===== src/rtl/bfly_pkg.sv =====
// Shared types and the round/saturate helper for the butterfly output scaler.
// Turns full-precision butterfly results back into OUT_W-bit samples.
package bfly_pkg;

  localparam int BFLY_DATA_W = 27;
  localparam int BFLY_TWID_W = 16;
  localparam int BFLY_W      = BFLY_DATA_W + BFLY_TWID_W + 1;
  localparam int BFLY_LAT    = 5;
  localparam int BFLY_SHIFT  = 15;
  localparam int OUT_W       = 27;
  localparam int PAIR_DEPTH  = 8;

  typedef logic signed [OUT_W-1:0] sample_t;

  typedef struct packed {
    sample_t p_r;
    sample_t p_i;
    sample_t q_r;
    sample_t q_i;
  } bfly_pair_t;

  typedef struct packed {
    sample_t value;
    logic    sat;
  } round_sat_t;

  typedef enum logic {
    S_P = 1'b0,
    S_Q = 1'b1
  } ser_state_t;

  // Adds half an LSB and shifts arithmetically, so ties round toward +inf.
  // A 64-bit intermediate leaves headroom above the widest butterfly result.
  function automatic round_sat_t round_sat(input logic signed [63:0] value,
                                           input int shift,
                                           input int out_width);
    logic signed [63:0] biased;
    logic signed [63:0] shifted;
    logic signed [63:0] max_v;
    logic signed [63:0] min_v;
    round_sat_t         res;
    biased  = value + (64'sd1 <<< (shift - 1));
    shifted = biased >>> shift;
    max_v   = (64'sd1 <<< (out_width - 1)) - 64'sd1;
    min_v   = -(64'sd1 <<< (out_width - 1));
    if (shifted > max_v) begin
      res.value = max_v[OUT_W-1:0];
      res.sat   = 1'b1;
    end else if (shifted < min_v) begin
      res.value = min_v[OUT_W-1:0];
      res.sat   = 1'b1;
    end else begin
      res.value = shifted[OUT_W-1:0];
      res.sat   = 1'b0;
    end
    return res;
  endfunction

endpackage


===== src/rtl/bfly_out_scaler_if.sv =====
// Bundle of launch credit, butterfly results and the serialized output stream.
// The slave side is the scaler; the master side is the environment around it.
interface bfly_out_scaler_if;
  import bfly_pkg::*;

  logic                     issue_valid;
  logic                     issue_ready;
  logic signed [BFLY_W-1:0] yp_r;
  logic signed [BFLY_W-1:0] yp_i;
  logic signed [BFLY_W-1:0] yq_r;
  logic signed [BFLY_W-1:0] yq_i;
  logic                     out_valid;
  logic                     out_ready;
  sample_t                  out_r;
  sample_t                  out_i;
  logic                     out_is_q;
  logic                     sat_flag;
  logic                     sat_clr;
  logic                     ovf_err;

  modport master (
    output issue_valid, yp_r, yp_i, yq_r, yq_i, out_ready, sat_clr,
    input  issue_ready, out_valid, out_r, out_i, out_is_q, sat_flag, ovf_err
  );

  modport slave (
    input  issue_valid, yp_r, yp_i, yq_r, yq_i, out_ready, sat_clr,
    output issue_ready, out_valid, out_r, out_i, out_is_q, sat_flag, ovf_err
  );

endinterface


===== src/rtl/bfly_pair_fifo.sv =====
// Synchronous FIFO of rounded result pairs with an occupancy count.
// Pushes while full are dropped; the caller flags them.
module bfly_pair_fifo
  import bfly_pkg::*;
#(
  parameter int DEPTH = 8
) (
  input  logic                   clk,
  input  logic                   rst_n,
  input  logic                   push,
  input  bfly_pair_t             push_data,
  input  logic                   pop,
  output bfly_pair_t             head,
  output logic [$clog2(DEPTH):0] count,
  output logic                   full
);

  localparam int AW = $clog2(DEPTH);

  bfly_pair_t    mem [DEPTH];
  logic [AW-1:0] wr_ptr;
  logic [AW-1:0] rd_ptr;
  logic          do_push;
  logic          do_pop;

  assign full    = (count == (AW + 1)'(DEPTH));
  assign do_push = push & ~full;
  assign do_pop  = pop & (count != '0);
  assign head    = mem[rd_ptr];

  // Storage carries data only, so it is left out of reset.
  always_ff @(posedge clk) begin
    if (do_push) begin
      mem[wr_ptr] <= push_data;
    end
  end

  // Power-of-two depth lets the pointers wrap naturally.
  always_ff @(posedge clk or negedge rst_n) begin
    if (!rst_n) begin
      wr_ptr <= '0;
      rd_ptr <= '0;
      count  <= '0;
    end else begin
      if (do_push) begin
        wr_ptr <= wr_ptr + 1'b1;
      end
      if (do_pop) begin
        rd_ptr <= rd_ptr + 1'b1;
      end
      case ({do_push, do_pop})
        2'b10:   count <= count + 1'b1;
        2'b01:   count <= count - 1'b1;
        default: count <= count;
      endcase
    end
  end

endmodule


===== src/rtl/bfly_out_scaler.sv =====
// Rounds/saturates butterfly yp/yq results, queues them and serializes yp then yq.
// Launch credits cover both queued pairs and pairs still inside the butterfly.
module bfly_out_scaler #(
  parameter int DATA_WIDTH = bfly_pkg::BFLY_DATA_W,
  parameter int TWID_WIDTH = bfly_pkg::BFLY_TWID_W,
  parameter int SHIFT      = bfly_pkg::BFLY_SHIFT,
  parameter int OUT_WIDTH  = bfly_pkg::OUT_W,
  parameter int BFLY_LAT   = bfly_pkg::BFLY_LAT,
  parameter int DEPTH      = bfly_pkg::PAIR_DEPTH
) (
  input logic               clk,
  input logic               rst_n,
  bfly_out_scaler_if.slave  bus
);
  import bfly_pkg::*;

  localparam int IN_W  = DATA_WIDTH + TWID_WIDTH + 1;
  localparam int CNT_W = $clog2(DEPTH) + 1;
  localparam int SUM_W = $clog2(DEPTH + BFLY_LAT + 1) + 1;

  logic signed [IN_W-1:0] yp_r;
  logic signed [IN_W-1:0] yp_i;
  logic signed [IN_W-1:0] yq_r;
  logic signed [IN_W-1:0] yq_i;
  logic [BFLY_LAT-1:0]    vld_dly;
  logic                   launch;
  logic                   push;
  logic                   pop;
  logic                   has_data;
  logic                   fifo_full;
  logic [CNT_W-1:0]       fifo_count;
  logic [SUM_W-1:0]       inflight;
  logic [SUM_W-1:0]       credit_used;
  round_sat_t             rs_pr;
  round_sat_t             rs_pi;
  round_sat_t             rs_qr;
  round_sat_t             rs_qi;
  logic                   push_sat;
  bfly_pair_t             push_data;
  bfly_pair_t             head;
  ser_state_t             state;
  ser_state_t             state_nxt;
  logic                   sat_flag_q;
  logic                   ovf_err_q;

  assign yp_r = bus.yp_r;
  assign yp_i = bus.yp_i;
  assign yq_r = bus.yq_r;
  assign yq_i = bus.yq_i;

  // ---- launch tracking: one bit per butterfly cycle ----
  assign launch = bus.issue_valid & bus.issue_ready;

  always_ff @(posedge clk or negedge rst_n) begin
    if (!rst_n) begin
      vld_dly <= '0;
    end else begin
      vld_dly <= {vld_dly[BFLY_LAT-2:0], launch};
    end
  end

  // The tap goes high while the matching butterfly result is stable.
  assign push = vld_dly[BFLY_LAT-1];

  always_comb begin
    inflight = '0;
    for (int i = 0; i < BFLY_LAT; i++) begin
      inflight = inflight + SUM_W'(vld_dly[i]);
    end
  end

  assign credit_used     = SUM_W'(fifo_count) + inflight;
  assign bus.issue_ready = rst_n & (credit_used < SUM_W'(DEPTH));

  // ---- round and saturate the four components at the push point ----
  always_comb begin
    rs_pr         = round_sat(64'(yp_r), SHIFT, OUT_WIDTH);
    rs_pi         = round_sat(64'(yp_i), SHIFT, OUT_WIDTH);
    rs_qr         = round_sat(64'(yq_r), SHIFT, OUT_WIDTH);
    rs_qi         = round_sat(64'(yq_i), SHIFT, OUT_WIDTH);
    push_data.p_r = rs_pr.value;
    push_data.p_i = rs_pi.value;
    push_data.q_r = rs_qr.value;
    push_data.q_i = rs_qi.value;
    push_sat      = rs_pr.sat | rs_pi.sat | rs_qr.sat | rs_qi.sat;
  end

  // ---- pair queue ----
  bfly_pair_fifo #(
    .DEPTH (DEPTH)
  ) u_fifo (
    .clk       (clk),
    .rst_n     (rst_n),
    .push      (push),
    .push_data (push_data),
    .pop       (pop),
    .head      (head),
    .count     (fifo_count),
    .full      (fifo_full)
  );

  // A new saturation outranks a same-cycle clear.
  always_ff @(posedge clk or negedge rst_n) begin
    if (!rst_n) begin
      sat_flag_q <= 1'b0;
      ovf_err_q  <= 1'b0;
    end else begin
      if (push && push_sat) begin
        sat_flag_q <= 1'b1;
      end else if (bus.sat_clr) begin
        sat_flag_q <= 1'b0;
      end
      if (push && fifo_full) begin
        ovf_err_q <= 1'b1;
      end
    end
  end

  assign bus.sat_flag = sat_flag_q;
  assign bus.ovf_err  = ovf_err_q;

  // ---- serializer: p sample, then q sample, then pop ----
  assign has_data = (fifo_count != '0);
  assign pop      = has_data & bus.out_ready & (state == S_Q);

  always_ff @(posedge clk or negedge rst_n) begin
    if (!rst_n) begin
      state <= S_P;
    end else begin
      state <= state_nxt;
    end
  end

  always_comb begin
    state_nxt = state;
    if (has_data && bus.out_ready) begin
      state_nxt = (state == S_P) ? S_Q : S_P;
    end
  end

  always_comb begin
    bus.out_valid = 1'b0;
    bus.out_is_q  = 1'b0;
    bus.out_r     = '0;
    bus.out_i     = '0;
    if (has_data) begin
      bus.out_valid = 1'b1;
      if (state == S_Q) begin
        bus.out_is_q = 1'b1;
        bus.out_r    = head.q_r;
        bus.out_i    = head.q_i;
      end else begin
        bus.out_r    = head.p_r;
        bus.out_i    = head.p_i;
      end
    end
  end

endmodule


===== src/flat_wrapper.sv =====
// flat-port wrapper written by rule: the top's interface ports become plain ports
module bfly_out_scaler_flat import bfly_pkg::*;
#(
  parameter int DATA_WIDTH = bfly_pkg::BFLY_DATA_W,
  parameter int TWID_WIDTH = bfly_pkg::BFLY_TWID_W,
  parameter int SHIFT      = bfly_pkg::BFLY_SHIFT,
  parameter int OUT_WIDTH  = bfly_pkg::OUT_W,
  parameter int BFLY_LAT   = bfly_pkg::BFLY_LAT,
  parameter int DEPTH      = bfly_pkg::PAIR_DEPTH
)
  (clk, rst_n, bus_issue_valid, bus_yp_r, bus_yp_i, bus_yq_r, bus_yq_i, bus_out_ready, bus_sat_clr, bus_issue_ready, bus_out_valid, bus_out_r, bus_out_i, bus_out_is_q, bus_sat_flag, bus_ovf_err);
  bfly_out_scaler_if bus_i ();
  input logic clk;
  input logic rst_n;
  input wire logic [$bits(bus_i.issue_valid)-1:0] bus_issue_valid;
  input wire logic [$bits(bus_i.yp_r)-1:0] bus_yp_r;
  input wire logic [$bits(bus_i.yp_i)-1:0] bus_yp_i;
  input wire logic [$bits(bus_i.yq_r)-1:0] bus_yq_r;
  input wire logic [$bits(bus_i.yq_i)-1:0] bus_yq_i;
  input wire logic [$bits(bus_i.out_ready)-1:0] bus_out_ready;
  input wire logic [$bits(bus_i.sat_clr)-1:0] bus_sat_clr;
  output wire logic [$bits(bus_i.issue_ready)-1:0] bus_issue_ready;
  output wire logic [$bits(bus_i.out_valid)-1:0] bus_out_valid;
  output wire logic [$bits(bus_i.out_r)-1:0] bus_out_r;
  output wire logic [$bits(bus_i.out_i)-1:0] bus_out_i;
  output wire logic [$bits(bus_i.out_is_q)-1:0] bus_out_is_q;
  output wire logic [$bits(bus_i.sat_flag)-1:0] bus_sat_flag;
  output wire logic [$bits(bus_i.ovf_err)-1:0] bus_ovf_err;
  assign bus_i.issue_valid = bus_issue_valid;
  assign bus_i.yp_r = bus_yp_r;
  assign bus_i.yp_i = bus_yp_i;
  assign bus_i.yq_r = bus_yq_r;
  assign bus_i.yq_i = bus_yq_i;
  assign bus_i.out_ready = bus_out_ready;
  assign bus_i.sat_clr = bus_sat_clr;
  assign bus_issue_ready = bus_i.issue_ready;
  assign bus_out_valid = bus_i.out_valid;
  assign bus_out_r = bus_i.out_r;
  assign bus_out_i = bus_i.out_i;
  assign bus_out_is_q = bus_i.out_is_q;
  assign bus_sat_flag = bus_i.sat_flag;
  assign bus_ovf_err = bus_i.ovf_err;
  bfly_out_scaler #(.DATA_WIDTH(DATA_WIDTH), .TWID_WIDTH(TWID_WIDTH), .SHIFT(SHIFT), .OUT_WIDTH(OUT_WIDTH), .BFLY_LAT(BFLY_LAT), .DEPTH(DEPTH)) u_core (.clk(clk), .rst_n(rst_n), .bus(bus_i));
endmodule

===== config.mk =====
export PLATFORM = ihp-sg13g2
export DESIGN_NAME = bfly_out_scaler_flat
export DESIGN_NICKNAME = d
export VERILOG_FILES = /design/src/rtl/bfly_pkg.sv /design/src/rtl/bfly_out_scaler_if.sv /design/src/rtl/bfly_pair_fifo.sv /design/src/rtl/bfly_out_scaler.sv /design/src/flat_wrapper.sv
export SDC_FILE = /design/constraint.sdc
export NUM_CORES = 1
export LEC_CHECK = 0
export BUFFER_PORTS_ARGS = -buffer_cell sg13g2_buf_1
export CORE_MARGIN = 22
export CORE_UTILIZATION = 30
export DETAILED_ROUTE_END_ITERATION = 8
export GPL_ROUTABILITY_DRIVEN = 0
export PLACE_DENSITY = 0.5
export SYNTH_ARGS = -nofsm -noshare
export SYNTH_HDL_FRONTEND = slang
export SYNTH_SLANG_ARGS = --single-unit

===== constraint.sdc =====
create_clock -name clk -period 4.6 [get_ports clk]
set_clock_uncertainty 0.1 [all_clocks]
set_input_delay 0.46 -clock clk [delete_from_list [all_inputs] [get_ports clk]]
set_output_delay 0.46 -clock clk [all_outputs]
set_load 0.01 [all_outputs]

==> impl_metrics.prom, run 1 <==
# TYPE chip_impl_metric gauge
chip_impl_metric{name="cts.path.max_buffers",unit=""} 3
chip_impl_metric{name="detailedRoute.firstPassIterationCount",unit=""} 4
chip_impl_metric{name="final_critical_path_setup_slack",unit="ps"} 1540
chip_impl_metric{name="multi_input_combinational_cell_area",unit="um2"} 31400
chip_impl_metric{name="worst_path_largest_cell_delay",unit="ps"} 410
chip_impl_metric{name="globalRouteTotalUtil",unit="%"} 6.58
chip_impl_metric{name="clkLatencyLatePin",unit="ps"} 370
chip_impl_metric{name="max_fanout_violation_count",unit=""} 1
chip_impl_metric{name="setup_tns_after_final_layout",unit="ps"} 0
chip_impl_info{name="postSynth.topFlopCell",value="sg13g2_dfrbpq_1"} 1
chip_impl_info{name="crit_slowest_cell",value="sg13g2_buf_1"} 1
chip_impl_metric{name="placement.io_buffers",unit=""} 183
chip_impl_info{name="timing.hold.worst.class",value="flip-flop to flip-flop"} 1
chip_impl_metric{name="leakage",unit="nW"} 11200
chip_impl_info{name="tritoncts",value="done"} 1
chip_impl_metric{name="timing_hold_violations_final",unit=""} 0
chip_impl_metric{name="tritoncts.num_buffers",unit=""} 128
chip_impl_metric{name="report.final.slew_viol_count",unit=""} 0
chip_impl_metric{name="synth.distinct_cells",unit=""} 34
chip_impl_metric{name="antenna-diode-count",unit=""} 0
chip_impl_metric{name="critical_path.max_fanout",unit=""} 8
chip_impl_metric{name="drc_violations_left",unit=""} 0
chip_impl_metric{name="critical_path_arrival",unit="ps"} 2500
chip_impl_metric{name="die_width",unit="um"} 557
chip_impl_metric{name="yosysWarningCount",unit=""} 1
chip_impl_metric{name="fin_area",unit="um2"} 91300
chip_impl_metric{name="die_footprint",unit="um2"} 311000
chip_impl_metric{name="fmax",unit="GHz"} 0.326
chip_impl_metric{name="cts.repair_timing.setup_buffer_count",unit=""} 0
chip_impl_metric{name="timing.final.crit_period",unit="ps"} 3060
chip_impl_metric{name="post-route-period-util",unit="%"} 66.6
chip_impl_metric{name="numPlacedInstances",unit=""} 5035
chip_impl_metric{name="site_rows",unit=""} 135
chip_impl_metric{name="hold-worst-slack",unit="ps"} 116
chip_impl_metric{name="drt-wirelength-per-cell",unit="um"} 31.1
chip_impl_metric{name="post_route_cells_drive_above_1_share",unit="%"} 3.02
chip_impl_metric{name="cts.hold.buffers_added",unit=""} 0
chip_impl_metric{name="syn_avg_cell_area",unit="um2"} 19.4
chip_impl_metric{name="detail_route.vias_per_cell",unit=""} 5.95
chip_impl_info{name="timing_worst_setup_path_type",value="flip-flop to primary output"} 1
chip_impl_metric{name="initial_util",unit="%"} 30.2
chip_impl_metric{name="vias_in_the_first_global_route",unit=""} 32100
chip_impl_info{name="result_of_the_run",value="finished, violations left"} 1
chip_impl_metric{name="dp_worst_slack",unit="ps"} 1440
chip_impl_metric{name="placed_area",unit="um2"} 85400
chip_impl_info{name="top_layer",value="Metal5"} 1
chip_impl_info{name="cp_cell_sequence",value="buf_1 -> buf_2 -> buf_1 -> buf_1 -> mux4_1 -> mux4_1 -> and2_1 -> buf_1"} 1
chip_impl_info{name="yosys.area.top_type",value="sg13g2_dfrbpq_1"} 1
chip_impl_metric{name="globalRouteOverflowTotal",unit=""} 0
chip_impl_metric{name="routed_wirelength",unit="um"} 161000
chip_impl_metric{name="io_pins",unit=""} 240
chip_impl_info{name="most_repeated_library_cell_on_the_critical_path",value="sg13g2_buf_1"} 1
chip_impl_metric{name="grt_first_pass_wirelength",unit="um"} 238000
chip_impl_metric{name="cts.sinks",unit=""} 882
chip_impl_info{name="critical_path_start_type",value="flip-flop"} 1
chip_impl_info{name="post-synth-top-count-cell",value="sg13g2_o21ai_1"} 1
chip_impl_info{name="end_kind",value="primary output"} 1
chip_impl_metric{name="antenna_found_initial",unit=""} 12
chip_impl_metric{name="antenna_violating_nets_post_route",unit=""} 0
chip_impl_metric{name="final_core_util",unit="%"} 34.9
chip_impl_metric{name="max-cap-violations",unit=""} 0
chip_impl_metric{name="routed-via-count",unit=""} 30700
chip_impl_metric{name="area_taken_by_flip_flops_and_latches",unit="um2"} 43200
chip_impl_metric{name="synth.cell_area",unit="um2"} 79100
chip_impl_metric{name="clkSlewWorstSetupHoldPaths",unit="ps"} 30
chip_impl_info{name="netlist_top_cells_count",value="935 x sg13g2_o21ai_1, 929 x sg13g2_nand2_1, 882 x sg13g2_dfrbpq_1, 270 x sg13g2_mux4_1, 252 x sg13g2_buf_1"} 1
chip_impl_metric{name="ys_ff_latch",unit=""} 882
chip_impl_info{name="ys_top_cells_by_area",value="sg13g2_dfrbpq_1 55%, sg13g2_mux4_1 13%, sg13g2_o21ai_1 11%"} 1
chip_impl_metric{name="post-synth-top-area-fraction",unit="%"} 54.6
chip_impl_info{name="cts.root.buffer_cell",value="sg13g2_buf_16"} 1
chip_impl_metric{name="power.density_cell_area",unit="nW/um2"} 349
chip_impl_metric{name="slew_headroom",unit="%"} 66.8
chip_impl_metric{name="num_tap_cells",unit=""} 0
chip_impl_metric{name="required",unit="ps"} 4040
chip_impl_metric{name="metal3WireLength",unit="um"} 76800
chip_impl_metric{name="drt_metal2_wl",unit="um"} 81800
chip_impl_metric{name="area_growth",unit="%"} 15.4
chip_impl_metric{name="peakVddDrop",unit="V"} 0.0137
chip_impl_metric{name="timing.final.setup_violations",unit=""} 0
chip_impl_metric{name="detailedPlacementHpwl",unit="um"} 124000
chip_impl_info{name="violations",value="fanout limit"} 1
chip_impl_metric{name="max_slew.worst_pin.slew",unit="ps"} 833
chip_impl_metric{name="clock_tree.htree_level_count",unit=""} 4
chip_impl_metric{name="seq_area_frac_synth",unit="%"} 54.6
chip_impl_metric{name="coreArea",unit="um2"} 262000
chip_impl_metric{name="nFillCells",unit=""} 16500
chip_impl_metric{name="grt_max_degree",unit=""} 17
chip_impl_metric{name="p_total",unit="mW"} 31.9
chip_impl_metric{name="synthesis.instances",unit=""} 4070
chip_impl_metric{name="drtIter0Drc",unit=""} 1126
chip_impl_metric{name="final_net_count",unit=""} 5346
chip_impl_metric{name="post_cts.resized_instances",unit=""} 0
chip_impl_metric{name="stdcell_count",unit=""} 5165
chip_impl_metric{name="floorplan.die.height",unit="um"} 557
chip_impl_info{name="rsz_0062_raised_after_global_routing",value="no"} 1
chip_impl_metric{name="metal4_wirelength",unit="um"} 1980
state kept, by name, indices dropped and copies added (netlist names):
signal,cells
u_core.u_fifo.count,4
u_core.bus.ovf_err,1
u_core.u_fifo.mem,864
u_core.u_fifo.rd_ptr,3
u_core.bus.sat_flag,1
u_core.state,1
u_core.u_fifo.wr_ptr,3
u_core.vld_dly,5
cells in the final DEF (no fill, tap or decap), types with 22 or more instances in the layout:
cell / instances
sg13g2_dfrbpq_1: 882
sg13g2_mux2_1: 26
sg13g2_and2_1: 75
sg13g2_xnor2_1: 59
sg13g2_buf_1: 589
sg13g2_nand3_1: 48
sg13g2_nor3_1: 23
sg13g2_a21oi_1: 80
sg13g2_nand2_1: 929
sg13g2_inv_1: 22
sg13g2_xor2_1: 36
sg13g2_nand4_1: 31
sg13g2_o21ai_1: 935
sg13g2_nor2_1: 46
sg13g2_tiehi: 864
sg13g2_buf_16: 130
sg13g2_mux4_1: 270
final cells by class:
class,instances,share of cell area (%)
timing repair buffer,600,4.80
inverter,22,0.131
multi-input combinational,2667,34.4
tie,864,6.87
clock buffer,130,6.46
sequential,882,47.3
worst max-delay path, delay by kind of cell (launching register included):
family / cells / cell delay, ps
buffers and inverters: 5 / 1160
DFF: 1 / 300
muxes: 2 / 570
and+or+nand+nor: 1 / 100
power by group:
group          switching, mW  internal, mW
clock                   2.29          4.10
sequential              1.24          15.6
combinational           4.19          4.47
total                   7.72          24.2
cell families after synthesis:
kind of cell | synth area share (%)
other cells | 0.00918
simple gates | 12.1
mux | 13.6
flops | 54.6
xor+xnor | 1.74
compound gates | 12.3
buf+inv | 5.64
path summary, 6_finish.rpt:
kind	startpoint	to	slack, ps	depth (start not counted)
min	u_core.vld_dly[2]$_DFF_PN0_	u_core.vld_dly[3]$_DFF_PN0_	120	0
min reg2reg	u_core.vld_dly[2]$_DFF_PN0_	u_core.vld_dly[3]$_DFF_PN0_	120	0
min in group asynchronous	rst_n	u_core.bus.sat_flag$_DFFE_PN0P_	340	1
max reg2reg	u_core.u_fifo.count[0]$_DFFE_PN0P_	u_core.u_fifo.mem[2][31]$_DFFE_PP_	1950	11
max in group asynchronous	rst_n	u_core.u_fifo.wr_ptr[2]$_DFFE_PN0P_	3560	3
max	u_core.u_fifo.rd_ptr[0]$_DFFE_PN0P_	bus_out_r[6]	1540	8
per-layer routing:
metal,GRT usage [%],vias to the layer above
Metal5,0,-
Metal4,0,2
Metal3,11.6,257
Metal2,14.9,14000
Metal1,-,16400
(Power assumes the default switching activity.)
==> run 2: changes to the inputs <==
PLACE_DENSITY = 0.51   (was 0.5)
clock period = 2.75 ns   (was 4.6 ns; I/O delays follow)
==> run 2 against run 1 <==
The run still ends with fanout limit unresolved. Hold slack worse by 18 ps. Global-route usage is 0.14 points higher. Final cell count is 2.2% higher. Combinational power is 70% higher. Sequential share of layout area is 0.64 points lower. Critical path type unchanged.
==> impl_metrics.prom, run 2 (synthesis results as in run 1) <==
# TYPE chip_impl_metric gauge
chip_impl_info{name="cts.root.buffer_cell",value="sg13g2_buf_16"} 1
chip_impl_metric{name="tritoncts.num_buffers",unit=""} 128
chip_impl_metric{name="globalRouteOverflowTotal",unit=""} 0
chip_impl_info{name="cp-startpoint",value="u_core.u_fifo.rd_ptr[1]$_DFFE_PN0P_"} 1
chip_impl_metric{name="cts.sinks",unit=""} 882
chip_impl_metric{name="cts.path.max_buffers",unit=""} 3
chip_impl_info{name="timing.hold.worst.class",value="input pin to flip-flop"} 1
chip_impl_info{name="timing.rr.start",value="u_core.u_fifo.count[2]$_DFFE_PN0P_"} 1
chip_impl_metric{name="area_growth",unit="%"} 17.0
chip_impl_metric{name="metal3WireLength",unit="um"} 77300
chip_impl_metric{name="drt-wirelength-per-cell",unit="um"} 30.9
chip_impl_metric{name="clock_tree.htree_level_count",unit=""} 4
chip_impl_metric{name="drc_violations_left",unit=""} 0
chip_impl_metric{name="detailedPlacementHpwl",unit="um"} 127000
chip_impl_metric{name="timing.final.setup_violations",unit=""} 0
chip_impl_metric{name="largest_register_ff_count",unit=""} 864
chip_impl_metric{name="placement.io_buffers",unit=""} 183
chip_impl_metric{name="leakage",unit="nW"} 11100
chip_impl_metric{name="num_tap_cells",unit=""} 0
chip_impl_metric{name="vias_in_the_first_global_route",unit=""} 32600
chip_impl_info{name="timing.rr.end",value="u_core.u_fifo.mem[3][98]$_DFFE_PP_"} 1
chip_impl_info{name="result_of_the_run",value="finished, violations left"} 1
chip_impl_metric{name="antenna_found_initial",unit=""} 9
chip_impl_metric{name="timing_hold_violations_final",unit=""} 0
chip_impl_info{name="tritoncts",value="done"} 1
chip_impl_metric{name="die_width",unit="um"} 557
chip_impl_metric{name="antenna_violating_nets_post_route",unit=""} 0
chip_impl_metric{name="grt_first_pass_wirelength",unit="um"} 243000
chip_impl_metric{name="hold-worst-slack",unit="ps"} 98.1
chip_impl_metric{name="regToRegSetupSlack",unit="ps"} 570
chip_impl_info{name="min_delay_worst_endpoint",value="u_core.state$_DFFE_PN0P_"} 1
chip_impl_metric{name="detail_route.vias_per_cell",unit=""} 5.94
chip_impl_metric{name="power.density_cell_area",unit="nW/um2"} 580
chip_impl_info{name="timing.hold.worst.start",value="bus_out_ready"} 1
chip_impl_metric{name="peakVddDrop",unit="V"} 0.0120
chip_impl_metric{name="slew_headroom",unit="%"} 73.7
chip_impl_info{name="end_kind",value="primary output"} 1
chip_impl_metric{name="die_footprint",unit="um2"} 311000
chip_impl_metric{name="fmax",unit="GHz"} 0.413
chip_impl_info{name="rsz_0062_raised_after_global_routing",value="no"} 1
chip_impl_metric{name="report.final.slew_viol_count",unit=""} 0
chip_impl_metric{name="globalRouteTotalUtil",unit="%"} 6.72
chip_impl_info{name="max_flop_register",value="u_core.u_fifo.mem"} 1
chip_impl_metric{name="drt_metal2_wl",unit="um"} 83900
chip_impl_metric{name="worst_hold_path_stage_count",unit=""} 3
chip_impl_metric{name="routed_wirelength",unit="um"} 163000
chip_impl_metric{name="routed-via-count",unit=""} 31300
chip_impl_metric{name="max-cap-violations",unit=""} 0
chip_impl_metric{name="required",unit="ps"} 2380
chip_impl_metric{name="metal4_wirelength",unit="um"} 1770
chip_impl_metric{name="drtIter0Drc",unit=""} 1000
chip_impl_metric{name="critical_path.max_fanout",unit=""} 8
chip_impl_metric{name="site_rows",unit=""} 135
chip_impl_metric{name="critical_path_arrival",unit="ps"} 2040
chip_impl_metric{name="reg2reg_depth",unit=""} 10
chip_impl_metric{name="clkSlewWorstSetupHoldPaths",unit="ps"} 20
chip_impl_info{name="layout_common_cells",value="935 x sg13g2_o21ai_1, 929 x sg13g2_nand2_1, 881 x sg13g2_dfrbpq_1"} 1
chip_impl_metric{name="post_route_cells_drive_above_1_share",unit="%"} 4.55
chip_impl_metric{name="max_slew.worst_pin.slew",unit="ps"} 660
chip_impl_info{name="final_common_cell",value="sg13g2_o21ai_1"} 1
chip_impl_metric{name="p_total",unit="mW"} 53.6
chip_impl_metric{name="detailedRoute.firstPassIterationCount",unit=""} 4
chip_impl_metric{name="antenna-diode-count",unit=""} 0
chip_impl_metric{name="max_fanout_violation_count",unit=""} 1
chip_impl_metric{name="initial_util",unit="%"} 30.2
chip_impl_info{name="critical_path_start_type",value="flip-flop"} 1
chip_impl_metric{name="timing.final.crit_period",unit="ps"} 2420
chip_impl_metric{name="final_net_count",unit=""} 5458
chip_impl_info{name="largest_registers_ranked_by_flip_flop_count",value="u_core.u_fifo.mem (864), u_core.vld_dly (5), u_core.u_fifo.count (4)"} 1
chip_impl_metric{name="setup_tns_after_final_layout",unit="ps"} 0
chip_impl_info{name="violations",value="fanout limit"} 1
chip_impl_metric{name="coreArea",unit="um2"} 262000
chip_impl_info{name="timing_worst_setup_path_type",value="flip-flop to primary output"} 1
chip_impl_metric{name="floorplan.die.height",unit="um"} 557
chip_impl_metric{name="post-route-period-util",unit="%"} 87.9
chip_impl_metric{name="grt_max_degree",unit=""} 17
chip_impl_metric{name="clkLatencyLatePin",unit="ps"} 370
chip_impl_metric{name="io_pins",unit=""} 240
-- run 2: where the power goes --
part / switching [mW] / internal (mW) / total [mW]
Clock: 3.81 / 6.86 / 10.7
Combinational: 7.08 / 7.63 / 14.7
Sequential: 2.17 / 26.1 / 28.3
Total: 13.1 / 40.6 / 53.6
-- run 2: worst max-delay path by stage --
stage | to | depth (start not counted)
floorplan | bus_out_r[19] | 6
global placement | u_core.u_fifo.mem[0][81]$_DFFE_PP_ | 9
detailed placement | u_core.u_fifo.mem[5][81]$_DFFE_PP_ | 9
CTS | bus_out_r[16] | 7
global route | bus_out_i[26] | 6
finish | bus_out_i[6] | 7
-- run 2: worst max-delay path, stage by stage (launching register included) --
cell,delay [ps]
sg13g2_dfrbpq_1,400
sg13g2_buf_4,260
sg13g2_buf_2,130
sg13g2_buf_1,230
sg13g2_mux4_1,210
sg13g2_mux4_1,240
sg13g2_and2_1,100
sg13g2_buf_1,90
-- run 2: metal layers --
| layer | GRT usage (%) | share of wire, % | vias up |
|---|---|---|---|
| Metal5 | 0 | 0.053 | - |
| Metal4 | 0.0518 | 1.1 | 8 |
| Metal3 | 11.8 | 47 | 311 |
| Metal2 | 15.3 | 51 | 14300 |
| Metal1 | - | - | 16700 |
-- run 2: metrics by stage --
stage	area (um2)	utilization [%]	cells	worst slack, ps
5_1_grt	92600	35.3	5277	43.0
3_5_place_dp	86600	33.1	5145	255
6_report	92600	35.3	5277	331
2_1_floorplan	85400	-	4933	856
4_1_cts	92600	35.3	5277	41.1
3_3_place_gp	86600	33.1	5145	311
-- run 2: layout make-up --
class,instances,area [um2]
clock buffer,130,5900
multi-input combinational,2667,31400
timing repair buffer,712,5630
sequential,882,43200
tie,864,6270
fill,16400,169000
inverter,22,120
-- run 2: repair_timing --
item                                    CTS  global route
endpoints found under the hold margin     2             0
hold buffers                              2             0
endpoints found under the setup margin    0            10
setup buffers                             0             0
resized for setup                         0             1
==> run 3: changes to the inputs <==
SYNTH_HIERARCHICAL = 1   (was unset)
==> run 3 against run 2 <==
The flow still finishes with violations (fanout limit). Routed wire length fell by 0.50%. Highest routed layer is now Metal4. Sequential power about the same. Flip-flop and latch count is the same. Final area is 0.51% higher. Maximum frequency fell by 2.5%. Largest cell class unchanged. Global-route usage shrank 0.25 points. Synthesized cell count fell by 24%.
==> impl_metrics.prom, run 3 <==
# TYPE chip_impl_metric gauge
chip_impl_metric{name="power.density_cell_area",unit="nW/um2"} 593
chip_impl_metric{name="final_core_util",unit="%"} 34.5
chip_impl_info{name="ys_top_cells_by_area",value="sg13g2_dfrbpq_1 53%, sg13g2_mux2_1 22%, sg13g2_mux4_1 10%"} 1
chip_impl_metric{name="post-synth-top-area-fraction",unit="%"} 52.9
chip_impl_metric{name="peakVddDrop",unit="V"} 0.0198
chip_impl_metric{name="numPlacedInstances",unit=""} 4236
chip_impl_metric{name="grt_max_degree",unit=""} 17
chip_impl_info{name="timing_worst_setup_path_type",value="flip-flop to primary output"} 1
chip_impl_metric{name="synth.distinct_cells",unit=""} 37
chip_impl_metric{name="timing.final.crit_period",unit="ps"} 2480
chip_impl_metric{name="drtIter0Drc",unit=""} 845
chip_impl_metric{name="globalRouteOverflowTotal",unit=""} 0
chip_impl_info{name="layout_common_cells",value="977 x sg13g2_mux2_1, 882 x sg13g2_dfrbpq_1, 864 x sg13g2_tiehi"} 1
chip_impl_metric{name="critical_path.max_fanout",unit=""} 8
chip_impl_info{name="cts.root.buffer_cell",value="sg13g2_buf_16"} 1
chip_impl_metric{name="cts.sinks",unit=""} 882
chip_impl_metric{name="clkLatencyLatePin",unit="ps"} 370
chip_impl_metric{name="routed_wirelength",unit="um"} 162000
chip_impl_metric{name="grt_first_pass_wirelength",unit="um"} 234000
chip_impl_metric{name="max-cap-violations",unit=""} 0
chip_impl_info{name="crit_slowest_cell",value="sg13g2_buf_2"} 1
chip_impl_info{name="timing.hold.worst.start",value="u_core/vld_dly[2]$_DFF_PN0_"} 1
chip_impl_info{name="yosys.area.top_type",value="sg13g2_dfrbpq_1"} 1
chip_impl_metric{name="detailedRoute.firstPassIterationCount",unit=""} 4
chip_impl_metric{name="io_pins",unit=""} 240
chip_impl_metric{name="site_rows",unit=""} 137
chip_impl_info{name="most_repeated_library_cell_on_the_critical_path",value="sg13g2_buf_2"} 1
chip_impl_metric{name="clock_tree.htree_level_count",unit=""} 4
chip_impl_metric{name="drc_violations_left",unit=""} 0
chip_impl_metric{name="nFillCells",unit=""} 16600
chip_impl_info{name="critical_path_start_type",value="flip-flop"} 1
chip_impl_metric{name="post_cts.resized_instances",unit=""} 0
chip_impl_metric{name="globalRouteTotalUtil",unit="%"} 6.46
chip_impl_metric{name="timing_hold_violations_final",unit=""} 0
chip_impl_metric{name="largest_register_ff_count",unit=""} 864
chip_impl_info{name="timing.rr.end",value="u_core/u_fifo/mem[0][63]$_DFFE_PP_"} 1
chip_impl_metric{name="placement.io_buffers",unit=""} 183
chip_impl_metric{name="max_slew.worst_pin.slew",unit="ps"} 657
chip_impl_info{name="final_common_cell",value="sg13g2_mux2_1"} 1
chip_impl_metric{name="post-route-period-util",unit="%"} 90.2
chip_impl_metric{name="floorplan.die.height",unit="um"} 566
chip_impl_info{name="largest_registers_ranked_by_flip_flop_count",value="u_core/u_fifo/mem (864), u_core/vld_dly (5), u_core/u_fifo/count (4)"} 1
chip_impl_info{name="tritoncts",value="done"} 1
chip_impl_info{name="end_kind",value="primary output"} 1
chip_impl_metric{name="area_growth",unit="%"} 13.9
chip_impl_metric{name="syn_avg_cell_area",unit="um2"} 26.5
chip_impl_metric{name="coreArea",unit="um2"} 270000
chip_impl_metric{name="critical_path_arrival",unit="ps"} 2110
chip_impl_metric{name="stdcell_count",unit=""} 4370
chip_impl_metric{name="antenna_violating_nets_post_route",unit=""} 0
chip_impl_metric{name="clkSlewWorstSetupHoldPaths",unit="ps"} 20
chip_impl_metric{name="timing.final.setup_violations",unit=""} 0
chip_impl_metric{name="report.final.slew_viol_count",unit=""} 0
chip_impl_metric{name="routed-via-count",unit=""} 25800
chip_impl_info{name="cp_cell_sequence",value="buf_8 -> buf_2 -> buf_2 -> mux4_1 -> mux2_1 -> nand2_1 -> a21oi_1 -> buf_1"} 1
chip_impl_metric{name="final_net_count",unit=""} 4551
chip_impl_metric{name="cts.path.max_buffers",unit=""} 3
chip_impl_metric{name="leakage",unit="nW"} 11700
chip_impl_info{name="timing.hold.worst.class",value="flip-flop to flip-flop"} 1
chip_impl_metric{name="fin_area",unit="um2"} 93000
chip_impl_metric{name="seq_area_frac_synth",unit="%"} 52.9
chip_impl_metric{name="setup_tns_after_final_layout",unit="ps"} 0
chip_impl_metric{name="ys_ff_latch",unit=""} 882
chip_impl_metric{name="reg2reg_depth",unit=""} 5
chip_impl_metric{name="worst_path_largest_cell_delay",unit="ps"} 290
chip_impl_metric{name="die_footprint",unit="um2"} 320000
chip_impl_info{name="post-synth-top-count-cell",value="sg13g2_mux2_1"} 1
chip_impl_metric{name="drt-wirelength-per-cell",unit="um"} 37.1
chip_impl_metric{name="initial_util",unit="%"} 30.3
chip_impl_metric{name="detail_route.vias_per_cell",unit=""} 5.90
chip_impl_metric{name="antenna_found_initial",unit=""} 2
chip_impl_metric{name="yosysWarningCount",unit=""} 5
chip_impl_info{name="max_flop_register",value="u_core/u_fifo/mem"} 1
chip_impl_info{name="netlist_top_cells_count",value="977 x sg13g2_mux2_1, 882 x sg13g2_dfrbpq_1, 216 x sg13g2_mux4_1, 185 x sg13g2_buf_1, 118 x sg13g2_o21ai_1"} 1
chip_impl_metric{name="tritoncts.num_buffers",unit=""} 128
chip_impl_metric{name="vias_in_the_first_global_route",unit=""} 29000
chip_impl_metric{name="regToRegSetupSlack",unit="ps"} 770
chip_impl_info{name="postSynth.topFlopCell",value="sg13g2_dfrbpq_1"} 1
chip_impl_metric{name="required",unit="ps"} 2380
chip_impl_metric{name="p_total",unit="mW"} 55.2
chip_impl_metric{name="worst_hold_path_stage_count",unit=""} 0
chip_impl_info{name="timing.rr.start",value="u_core/vld_dly[4]$_DFF_PN0_"} 1
chip_impl_metric{name="detailedPlacementHpwl",unit="um"} 124000
chip_impl_info{name="result_of_the_run",value="finished, violations left"} 1
chip_impl_metric{name="antenna-diode-count",unit=""} 0
chip_impl_metric{name="slew_headroom",unit="%"} 73.8
chip_impl_info{name="rsz_0062_raised_after_global_routing",value="no"} 1
chip_impl_metric{name="synthesis.instances",unit=""} 3087
chip_impl_info{name="violations",value="fanout limit"} 1
chip_impl_metric{name="post_route_cells_drive_above_1_share",unit="%"} 5.79
chip_impl_metric{name="synth.cell_area",unit="um2"} 81700
chip_impl_metric{name="die_width",unit="um"} 566
chip_impl_metric{name="fmax",unit="GHz"} 0.403
chip_impl_metric{name="max_fanout_violation_count",unit=""} 1
chip_impl_metric{name="num_tap_cells",unit=""} 0
chip_impl_metric{name="placed_area",unit="um2"} 87100
chip_impl_info{name="min_delay_worst_endpoint",value="u_core/vld_dly[3]$_DFF_PN0_"} 1
==> run 3: cells by family (layout without fill, tap and decap cells) <==
logic type	after synthesis	count (layout)	share of synthesized area [%]
buffers and inverters	366	786	7.38
multiplexers	1193	1193	31.8
XOR/XNOR	111	111	1.97
AND/OR/NAND/NOR	334	334	3.67
flip-flops	882	882	52.9
other	1	864	0.00889
AO/OA/AOI/OAI	200	200	2.27
==> run 3: report_power, final <==
group,switching (mW),internal [mW]
Clock,3.86,6.86
Combinational,6.95,9.45
Sequential,2.17,25.9
Total,13.0,42.2
==> run 3: how the worst max path moves through the flow <==
stage                                   startpoint                                 end  depth (start not counted)
2_1_floorplan                         bus_yq_i[17]  u_core/u_fifo/mem[6][25]$_DFFE_PP_                         11
3_3_place_gp                          bus_yq_i[15]  u_core/u_fifo/mem[1][24]$_DFFE_PP_                          9
6_report       u_core/u_fifo/rd_ptr[1]$_DFFE_PN0P_                       bus_out_i[24]                          8
5_1_grt        u_core/u_fifo/rd_ptr[2]$_DFFE_PN0P_                        bus_out_i[6]                          8
3_5_place_dp                          bus_yq_i[15]  u_core/u_fifo/mem[5][24]$_DFFE_PP_                          9
4_1_cts        u_core/u_fifo/rd_ptr[1]$_DFFE_PN0P_                       bus_out_i[24]                          8
==> run 3: cell type report <==
class                           instances  area [um2]  area share (%)
Clock buffer                          130        5900            6.34
Inverter                               28         152           0.164
Multi-Input combinational cell       1838       32400            34.9
Sequential cell                       882       43200            46.4
Tie cell                              864        6270            6.74
Timing Repair Buffer                  628        5080            5.46
==> run 3: critical path: cells and delay by family, from the launching register on <==
family,cells,cell delay (ps)
AO/OA/AOI/OAI,1,260
buffers and inverters,4,800
flip-flops,1,210
multiplexers,2,390
AND/OR/NAND/NOR,1,70
==> run 3: metrics by stage <==
step           hold slack, ps  worst slack, ps
2_1_floorplan            91.1              933
4_1_cts                   164              165
3_3_place_gp              162              182
3_5_place_dp              169              198
5_1_grt                   195             49.6
6_report                  180              270
==> run 3: timing repair <==
action | 4_1_cts | 5_1_grt
hold endpoints to repair | 3 | 0
setup buffers | 0 | 0
hold buffers | 4 | 0
==> run 3: per-layer routing <==
| layer | vias up | global-route usage (%) | wire length [um] |
|---|---|---|---|
| Metal1 | 13800 | - | - |
| Metal5 | - | 0 | 0 |
| Metal2 | 11800 | 14.0 | 79800 |
| Metal4 | 0 | 0 | 559 |
| Metal3 | 92 | 12.0 | 81900 |
